==> src/rtl/paddle_controller.sv <==
// Paddle AI: per frame tick, picks a target Y (hold, track the ball, or predict the
// ball's intercept with the paddle column including wall bounces), then moves the
// paddle one bounded step toward it, clamped to the playfield.
module paddle_controller #(
  parameter int COORD_W     = 16,
  parameter int HALF_PADDLE = 50,
  parameter int STEP        = 5,
  parameter int DEAD_ZONE   = 2,
  parameter int MAX_ITER    = 64,
  parameter int INIT_Y      = 190
) (
  input  logic                 clk,
  input  logic                 rst,
  input  logic                 frame_tick,
  input  logic [1:0]           mode,
  input  logic [2*COORD_W-1:0] dimensions,
  input  logic [2*COORD_W-1:0] ball_pos,
  input  logic [2*COORD_W-1:0] ball_vel,
  input  logic [COORD_W-1:0]   paddle_x,
  output logic [COORD_W-1:0]   paddle_y,
  output logic                 busy,
  output logic                 done,
  output logic                 at_limit,
  output logic                 tick_overrun
);

  localparam int IW = COORD_W + 2;
  localparam int CW = $clog2(MAX_ITER + 1);

  typedef logic signed [IW-1:0] sword_t;
  typedef enum logic [1:0] {IDLE, PREDICT, MOVE} state_t;

  localparam sword_t ZERO     = sword_t'(0);
  localparam sword_t ONE      = sword_t'(1);
  localparam sword_t HALF_S   = sword_t'(HALF_PADDLE);
  localparam sword_t PADDLE_H = sword_t'(2 * HALF_PADDLE);
  localparam sword_t STEP_S   = sword_t'(STEP);
  localparam sword_t DEAD_S   = sword_t'(DEAD_ZONE);
  localparam sword_t SAT_HI   = sword_t'((1 << COORD_W) - 1);
  localparam sword_t SAT_LO   = ZERO - SAT_HI - ONE;

  function automatic sword_t clamp(input sword_t v, input sword_t lo, input sword_t hi);
    if (v < lo) return lo;
    if (v > hi) return hi;
    return v;
  endfunction

  // Keeps the predicted y inside a range where the next y+vy cannot wrap.
  function automatic sword_t sat_coord(input sword_t v);
    return clamp(v, SAT_LO, SAT_HI);
  endfunction

  function automatic sword_t uext(input logic [COORD_W-1:0] v);
    return sword_t'({2'b00, v});
  endfunction

  function automatic sword_t sext(input logic [COORD_W-1:0] v);
    return sword_t'({{2{v[COORD_W-1]}}, v});
  endfunction

  state_t        state, state_nx;
  logic [CW-1:0] iter, iter_nx;
  sword_t        h, px, x, y, vx, vy, target;
  sword_t        x_nx, y_nx, vy_nx, target_nx;
  sword_t        x_step, y_sum, y_refl, vy_refl;
  sword_t        centre, cand, limit, moved;
  logic          crossed, away, load;
  logic [COORD_W-1:0] py_nx;
  logic          done_nx, lim_nx, overrun_nx;
  logic          unused_width;

  assign unused_width = ^dimensions[2*COORD_W-1:COORD_W];
  assign busy = (state != IDLE);

  // Next-state, prediction step and paddle move arithmetic.
  always_comb begin
    state_nx   = state;
    iter_nx    = iter;
    x_nx       = x;
    y_nx       = y;
    vy_nx      = vy;
    target_nx  = target;
    load       = 1'b0;
    py_nx      = paddle_y;
    done_nx    = 1'b0;
    lim_nx     = at_limit;
    overrun_nx = frame_tick && (state != IDLE);

    x_step  = x + vx;
    y_sum   = y + vy;
    y_refl  = y_sum;
    vy_refl = vy;
    if (y_sum < ZERO) begin
      y_refl  = sat_coord(ZERO - y_sum);
      vy_refl = ZERO - vy;
    end else if (y_sum >= h) begin
      y_refl  = sat_coord(((h - ONE) <<< 1) - y_sum);
      vy_refl = ZERO - vy;
    end
    crossed = (vx > ZERO) ? (x_step >= px) : (x_step <= px);
    away    = (vx == ZERO) || ((vx > ZERO) && (x > px)) || ((vx < ZERO) && (x < px));

    centre = uext(paddle_y) + HALF_S;
    if (centre < target - DEAD_S)      cand = uext(paddle_y) + STEP_S;
    else if (centre > target + DEAD_S) cand = uext(paddle_y) - STEP_S;
    else                               cand = uext(paddle_y);
    limit = h - PADDLE_H;
    moved = (limit < ZERO) ? ZERO : clamp(cand, ZERO, limit);

    case (state)
      IDLE: begin
        if (frame_tick) begin
          load     = 1'b1;
          state_nx = (mode == 2'd2) ? PREDICT : MOVE;
        end
      end
      PREDICT: begin
        if (away) begin
          target_nx = h >>> 1;
          state_nx  = MOVE;
        end else begin
          x_nx    = x_step;
          y_nx    = y_refl;
          vy_nx   = vy_refl;
          iter_nx = iter + CW'(1);
          if (crossed || (iter == CW'(MAX_ITER - 1))) begin
            target_nx = clamp(y_refl, ZERO, h - ONE);
            state_nx  = MOVE;
          end
        end
      end
      MOVE: begin
        py_nx    = moved[COORD_W-1:0];
        lim_nx   = (moved == ZERO) || (moved == limit);
        done_nx  = 1'b1;
        iter_nx  = '0;
        state_nx = IDLE;
      end
      default: state_nx = IDLE;
    endcase
  end

  // Control state and outputs, cleared by the asynchronous reset.
  always_ff @(posedge clk or negedge rst) begin
    if (!rst) begin
      state        <= IDLE;
      iter         <= '0;
      paddle_y     <= COORD_W'(INIT_Y);
      done         <= 1'b0;
      at_limit     <= 1'b0;
      tick_overrun <= 1'b0;
    end else begin
      state        <= state_nx;
      iter         <= iter_nx;
      paddle_y     <= py_nx;
      done         <= done_nx;
      at_limit     <= lim_nx;
      tick_overrun <= overrun_nx;
    end
  end

  // Datapath registers: inputs captured on the accepted tick, then stepped by PREDICT.
  always_ff @(posedge clk) begin
    if (load) begin
      h      <= uext(dimensions[COORD_W-1:0]);
      px     <= uext(paddle_x);
      x      <= uext(ball_pos[2*COORD_W-1:COORD_W]);
      y      <= uext(ball_pos[COORD_W-1:0]);
      vx     <= sext(ball_vel[2*COORD_W-1:COORD_W]);
      vy     <= sext(ball_vel[COORD_W-1:0]);
      target <= (mode == 2'd1) ? uext(ball_pos[COORD_W-1:0]) : uext(paddle_y) + HALF_S;
    end else begin
      x      <= x_nx;
      y      <= y_nx;
      vy     <= vy_nx;
      target <= target_nx;
    end
  end

endmodule
==> config.mk <==
export PLATFORM = asap7
export DESIGN_NAME = paddle_controller
export DESIGN_NICKNAME = d
export VERILOG_FILES = /design/src/rtl/paddle_controller.sv
export SDC_FILE = /design/constraint.sdc
export NUM_CORES = 1
export LEC_CHECK = 0
export BUFFER_PORTS_ARGS = -buffer_cell BUFx4_ASAP7_75t_R
export CORE_MARGIN = 1
export CORE_UTILIZATION = 63
export CORNER = BC
export DETAILED_ROUTE_END_ITERATION = 7
export PLACE_DENSITY = 0.84
export SKIP_LAST_GASP = 1
export SLEW_MARGIN = 40
export SYNTH_ARGS = -nofsm -noshare
export SYNTH_HDL_FRONTEND = slang
export SYNTH_SLANG_ARGS = --single-unit
==> constraint.sdc <==
# times in ps, capacitances in fF
create_clock -name clk -period 725 [get_ports clk]
set_input_delay 72.5 -clock clk [delete_from_list [all_inputs] [get_ports clk]]
set_output_delay 72.5 -clock clk [all_outputs]
set_load 3 [all_outputs]
==> results_dict.tcl, run 1 <==
set metrics [dict create \
    synth_seq_cells 147 \
    first_global_vias 18570 \
    flow.area_growth_from_synthesis_pct 5.945 \
    ff_latch_area_um2 45.31 \
    postRouteWirelength_um 6368 \
    synth-compound-area-share_pct 30.75 \
    slew_headroom_pct 52.14 \
    grtUsageTotal_pct 14.81 \
    insertedDiodeCount 0 \
    num-fill-cells 2109 \
    wl_per_cell_um 2.725 \
    clock_transition_at_the_register_clock_pins_on_the_worst_setup_and_hold_paths_after_cts_ps 15 \
    setup_repair_after_global_routing_missed_its_margin "no" \
    core_area_um2 404.6 \
    tritoncts.num_buffers 17 \
    cts_hold_buf 0 \
    report.final.slew_viol_count 0 \
    dr.pass1.iters 4 \
    fin_tns_setup_ps 0 \
    max_freq_mhz 1432 \
    worst_setup_path_start_kind "flip-flop" \
    grt_first_pass_wirelength_um 9623 \
    dieArea_um2 497.9 \
    max-cap-violations 0 \
    yosysUniqueCellTypes 59 \
    most_area_hungry_cell_type_in_the_yosys_netlist "DFFHQNx1_ASAP7_75t_R" \
    globalRoute.totalOverflow 0 \
    finalSetupViolations 0 \
    tightestPinTransition_ps 153.2 \
    share_of_layout_cells_above_drive_strength_1_pct 40.70 \
    synth_most_common_cell "AO21x1_ASAP7_75t_R" \
    floorplan.io_pins 137 \
    synth-simple-area-share_pct 26.57 \
    synthArstFlopShare_pct 19.05 \
    route.vias.total 21010 \
    placementRows 74 \
    avgSynthCellArea_um2 0.1222 \
    clk_root_buffer_cell "BUFx4_ASAP7_75t_R" \
    synth_fa_ha_area_share_pct 3.045 \
    ys_seq_area_share_pct 17.43 \
    io_buffer_count 120 \
    multi_input_comb_area_um2 197.1 \
    timing.critical_path.required_ps 783 \
    final_nets 2299 \
    netlist_top_cells_area "DFFHQNx1_ASAP7_75t_R 13%, XNOR2x2_ASAP7_75t_R 11%, AO21x1_ASAP7_75t_R 7.0%" \
    crit_path_max_fanout 16 \
    synth_xor_area_share_pct 15.41 \
    critPathArrivalTime_ps 757 \
    dpl.hpwl_um 5016 \
    largest_net_degree_at_the_start_of_global_routing 58 \
    most_used_flip_flop_cell_after_synthesis "DFFHQNx1_ASAP7_75t_R" \
    hp-class "in2async" \
    floorplan.die.width_um 22.31 \
    netlist_area_um2 260.0 \
    vias_per_cell 8.992 \
    final.min_clock_period_ps 698.3 \
    outcome "completed" \
    die_h_um 22.31 \
    post-cts-setup-buffers 0 \
    finalHoldViolCount 0 \
    end_kind "flip-flop" \
    clock_tree.htree_level_count 4 \
    floorplan.initialDensity_pct 64.25 \
    worstSkewPairLatency_ps 71 \
    cts_sinks 147 \
    cts_tree "done" \
    yosys.area.top_type_share_pct 13.35 \
    drt_iter0_drc 641 \
    post_cts_sizing_count 0 \
    yosys_warnings 1 \
    combinational_family_with_the_most_area_after_synthesis "compound AO/OA/AOI/OAI gates" \
    timing_worst_setup_path_type "reg2reg" \
    syn_inst_count 2128 \
    buffers_from_clock_root_to_sink_at_most 2 \
    antenna_violating_nets_post_route 0 \
    netlist_top_cells_count "209 x AO21x1_ASAP7_75t_R, 173 x XNOR2x2_ASAP7_75t_R, 135 x NOR2x1_ASAP7_75t_R" \
    final.period_utilization_pct 96.31 \
    timing.clock.skew_ps 8.957 \
    gp_congestion 0.6223 \
    drc 0 \
]
==> worst paths after layout <==
path / start / end / slack, ps / cells past startpoint
max in group asynchronous: rst / paddle_y[3] / 666 / 1
min in group clk: paddle_x[5] / px[5] / 20 / 2
max: vy[1] / target[3] / 27 / 23
min: rst / paddle_y[10] / 12 / 1
max reg2reg: vy[1] / target[3] / 27 / 23
min reg2reg: iter[6] / iter[6] / 39 / 1
==> layout by cell type (no fill, tap or decap), types with 54 or more instances in the layout <==
cell type and n:
AO21x1_ASAP7_75t_R 209, XNOR2x2_ASAP7_75t_R 173, NOR2x1_ASAP7_75t_R 135, INVx1_ASAP7_75t_R 131, BUFx4_ASAP7_75t_R 121, AND2x2_ASAP7_75t_R 119
DFFHQNx1_ASAP7_75t_R 119, AND3x1_ASAP7_75t_R 117, NAND2x1_ASAP7_75t_R 107, OA21x2_ASAP7_75t_R 77, OR3x1_ASAP7_75t_R 69, XOR2x2_ASAP7_75t_R 67
OR2x2_ASAP7_75t_R 65, OA211x2_ASAP7_75t_R 54
==> stage by stage <==
stage | utilization (%) | hold WS, ps | instances | cell area, um^2 | setup slack, ps
3_3_place_gp | 66.20 | 38.38 | 2299 | 267.8 | 53.02
4_1_cts | 67.86 | 10.68 | 2333 | 274.6 | 38.29
2_1_floorplan | - | 37.35 | 2155 | 261.1 | 89.53
6_report | 68.07 | 11.69 | 2337 | 275.4 | 26.72
3_5_place_dp | 66.36 | 38.77 | 2301 | 268.5 | 41.46
5_1_grt | 68.07 | 9.749 | 2337 | 275.4 | 16.35
==> registers in the layout, summed over array words and instances (netlist names), 16 cells and up <==
signal,flops
vy,18
px,16
h,16
vx,16
y,17
target,18
paddle_y,16
x,18
==> critical path, stage by stage, from the launching register on <==
cell	delay, ps
DFFHQNx1_ASAP7_75t_R	56
INVx1_ASAP7_75t_R	20
FAx1_ASAP7_75t_R	70
INVx1_ASAP7_75t_R	28
AO21x1_ASAP7_75t_R	24
FAx1_ASAP7_75t_R	21
INVx1_ASAP7_75t_R	13
FAx1_ASAP7_75t_R	25
MAJx2_ASAP7_75t_R	25
MAJx2_ASAP7_75t_R	19
AO32x1_ASAP7_75t_R	26
AO211x2_ASAP7_75t_R	29
AO21x1_ASAP7_75t_R	21
OA21x2_ASAP7_75t_R	23
XNOR2x2_ASAP7_75t_R	38
OA21x2_ASAP7_75t_R	30
AOI211x1_ASAP7_75t_R	26
XNOR2x2_ASAP7_75t_R	29
AND4x2_ASAP7_75t_R	31
AOI221x1_ASAP7_75t_R	17
AOI21x1_ASAP7_75t_R	20
OA21x2_ASAP7_75t_R	37
AND3x1_ASAP7_75t_R	26
OA31x2_ASAP7_75t_R	21
==> routing by layer <==
metal  track usage, %  wire (um)  up-vias
M6                  0          0        4
M5              4.489        265        6
M3              31.19       3206     1733
M2              33.04       2160    11320
M7                  0          4        -
M4              3.051        730      251
M1                  -          -     7705
==> final cells by class <==
class | count | share of cell area, %
Clock inverter | 12 | 0.7941
Timing Repair Buffer | 147 | 5.654
Multi-Input combinational cell | 1703 | 71.57
Tie cell | 28 | 0.4447
Tap cell | 148 | 1.567
Clock buffer | 20 | 1.419
Inverter | 132 | 2.102
Sequential cell | 147 | 16.45
==> logic make-up after synthesis <==
group,Yosys count
other,1
xor gates and xnor gates,249
and+or+nand+nor,742
buffers and inverters,277
DFF,147
adders and majority gates,57
AOI/OAI and AO/OA,655
Power of run 1 is not shown: default switching activity piles up to over one toggle a cycle in this logic, so the estimate is an artifact.
==> inputs of run 2 (changes only) <==
CORE_UTILIZATION = 58   (was 63)
CTS_BUF_LIST = BUFx8_ASAP7_75t_R BUFx16f_ASAP7_75t_R   (was default)
CTS_CLUSTER_DIAMETER = 40   (was default)
PLACE_DENSITY = 0.79   (was 0.84)
==> run 2 against run 1 <==
Net effect:
- first-iteration DRC count decreased by 11%
- final cell count increased by 0.26%
- fmax increased by 0.80%
- critical path depth unchanged
- via count decreased by 0.71%
- worst setup slack improved by 5.5 ps
- largest cell class unchanged
==> results_dict.tcl, run 2 (synthesis gave the netlist of run 1 again) <==
set metrics [dict create \
    globalRoute.totalOverflow 0 \
    finalHoldViolCount 0 \
    timing.clock.skew_ps 6.558 \
    tightestPinTransition_ps 157.2 \
    crit_path_max_fanout 16 \
    floorplan.initialDensity_pct 58.46 \
    antenna_violating_nets_post_route 0 \
    reg2regPathDepth 23 \
    final_critical_path_setup_slack_ps 32.24 \
    post_cts_sizing_count 0 \
    worst_setup_path_start_kind "flip-flop" \
    final_common_cell "AO21x1_ASAP7_75t_R" \
    timing.critical_path.slowest_cell_delay_ps 72 \
    detail_route.wirelength.m2_um 2178 \
    report.final.slew_viol_count 0 \
    reg2reg_from "vy[1]" \
    m3_wirelength_um 3244 \
    final.min_clock_period_ps 692.8 \
    placed_cells_incl_taps 2306 \
    timing.critical_path.required_ps 776 \
    insertedDiodeCount 0 \
    critPathArrivalTime_ps 743 \
    floorplan.io_pins 137 \
    setup_repair_after_global_routing_missed_its_margin "no" \
    buffers_from_clock_root_to_sink_at_most 2 \
    route.vias.total 20860 \
    post-cts-setup-buffers 0 \
    cts_tree "done" \
    share_of_layout_cells_above_drive_strength_1_pct 40.51 \
    grt_first_pass_wirelength_um 9667 \
    timing.critical_path.cells "INVx1 > FAx1 > INVx1 > AO21x1 > FAx1 > INVx1 > FAx1 > MAJx2 > MAJx2 > AO32x1 > AO211x2 > AO21x1 > OA21x2 > XNOR2x2 > AO21x2 > OA222x2 > XNOR2x1 > AND4x2 > AOI221x1 > AOI21x1 > OA21x2 > AND3x1 > OA31x2" \
    gp_congestion 0.6370 \
    dieArea_um2 536.8 \
    tritoncts.num_buffers 17 \
    placementRows 78 \
    vias_per_cell 8.905 \
    dpl.hpwl_um 5012 \
    wl_per_cell_um 2.740 \
    io_buffer_count 120 \
    core_area_um2 444.7 \
    clock_transition_at_the_register_clock_pins_on_the_worst_setup_and_hold_paths_after_cts_ps 11 \
    critical_path.slowest_cell "FAx1_ASAP7_75t_R" \
    cts_sinks 147 \
    end_kind "flip-flop" \
    final_nets 2297 \
    dp_slack_ps 42.14 \
    cts_hold_buf 0 \
    worstReg2RegEnd "target[0]" \
    final_area_um2 277.1 \
    drc 0 \
    routed-wl-m4_um 787 \
    place_area_um2 268.0 \
    slew_headroom_pct 50.87 \
    outcome "completed" \
    final.period_utilization_pct 95.55 \
    floorplan.die.width_um 23.17 \
    dr.pass1.iters 5 \
    clock_tree.htree_level_count 4 \
    postRouteWirelength_um 6420 \
    grtUsageTotal_pct 14.07 \
    first_global_vias 18630 \
    reg2reg_setup_slack_ps 32 \
    flow.area_growth_from_synthesis_pct 6.607 \
    biggestRegsByFlops "target x18, vy x18, x x18" \
    max-cap-violations 0 \
    clk_root_buffer_cell "BUFx8_ASAP7_75t_R" \
    layout.cells.most_common_list "209 x AO21x1_ASAP7_75t_R, 173 x XNOR2x2_ASAP7_75t_R, 135 x NOR2x1_ASAP7_75t_R, 134 x INVx1_ASAP7_75t_R, 120 x BUFx4_ASAP7_75t_R" \
    finalSetupViolations 0 \
    drt_iter0_drc 572 \
    hp-class "in2async" \
    fin_cells 2343 \
    max_freq_mhz 1443 \
    largest_net_degree_at_the_start_of_global_routing 95 \
    path_delay_family "compound AO/OA/AOI/OAI gates" \
    fin_tns_setup_ps 0 \
    cp_num_buf_inv 3 \
    timing_worst_setup_path_type "reg2reg" \
    worstSkewPairLatency_ps 64 \
    die_h_um 23.17 \
]
-- run 2: worst max path at each step --
| stage | end | startpoint | depth (start not counted) | slack [ps] |
|---|---|---|---|---|
| final | target[0] | vy[1] | 23 | 32 |
| after global routing | target[0] | vy[1] | 23 | 19 |
| after CTS | target[2] | vy[1] | 23 | 41 |
| after detailed placement | target[2] | vy[1] | 23 | 42 |
| after global placement | target[3] | vy[1] | 23 | 52 |
| after floorplan | target[5] | vy[0] | 25 | 90 |
-- run 2: per-stage QoR --
step	utilization, %	hold slack [ps]
after floorplan	-	37.35
after global placement	60.28	38.54
after detailed placement	60.28	38.88
after CTS	62.04	13.68
after global routing	62.33	14.37
final	62.33	15.33
-- run 2: layer usage --
metal | GRT usage (%) | share of wire (%)
M2 | 30.80 | 34
M3 | 29.74 | 51
M4 | 4.115 | 12
M5 | 3.549 | 3.2
M6 | 0 | 0
M7 | 0 | 0
-- run 2: area by class of cell --
class	count	area, um^2
Multi-Input combinational cell	1703	197.1
Fill cell	2342	167.5
Sequential cell	147	45.31
Timing Repair Buffer	145	15.31
Clock buffer	19	5.803
Inverter	132	5.788
Tap cell	156	4.549
Clock inverter	13	2.041
Tie cell	28	1.225
-- run 2: worst reg2reg max path, stage delays in order, from the launching register on --
cell                  delay (ps)
DFFHQNx1_ASAP7_75t_R          54
INVx1_ASAP7_75t_R             21
FAx1_ASAP7_75t_R              72
INVx1_ASAP7_75t_R             29
AO21x1_ASAP7_75t_R            24
FAx1_ASAP7_75t_R              21
INVx1_ASAP7_75t_R             13
FAx1_ASAP7_75t_R              24
MAJx2_ASAP7_75t_R             25
MAJx2_ASAP7_75t_R             19
AO32x1_ASAP7_75t_R            26
AO211x2_ASAP7_75t_R           30
AO21x1_ASAP7_75t_R            22
OA21x2_ASAP7_75t_R            23
XNOR2x2_ASAP7_75t_R           35
AO21x2_ASAP7_75t_R            32
OA222x2_ASAP7_75t_R           38
XNOR2x1_ASAP7_75t_R           20
AND4x2_ASAP7_75t_R            32
AOI221x1_ASAP7_75t_R          17
AOI21x1_ASAP7_75t_R           20
OA21x2_ASAP7_75t_R            38
AND3x1_ASAP7_75t_R            27
OA31x2_ASAP7_75t_R            20
Power of run 2 is left out for the same reason.
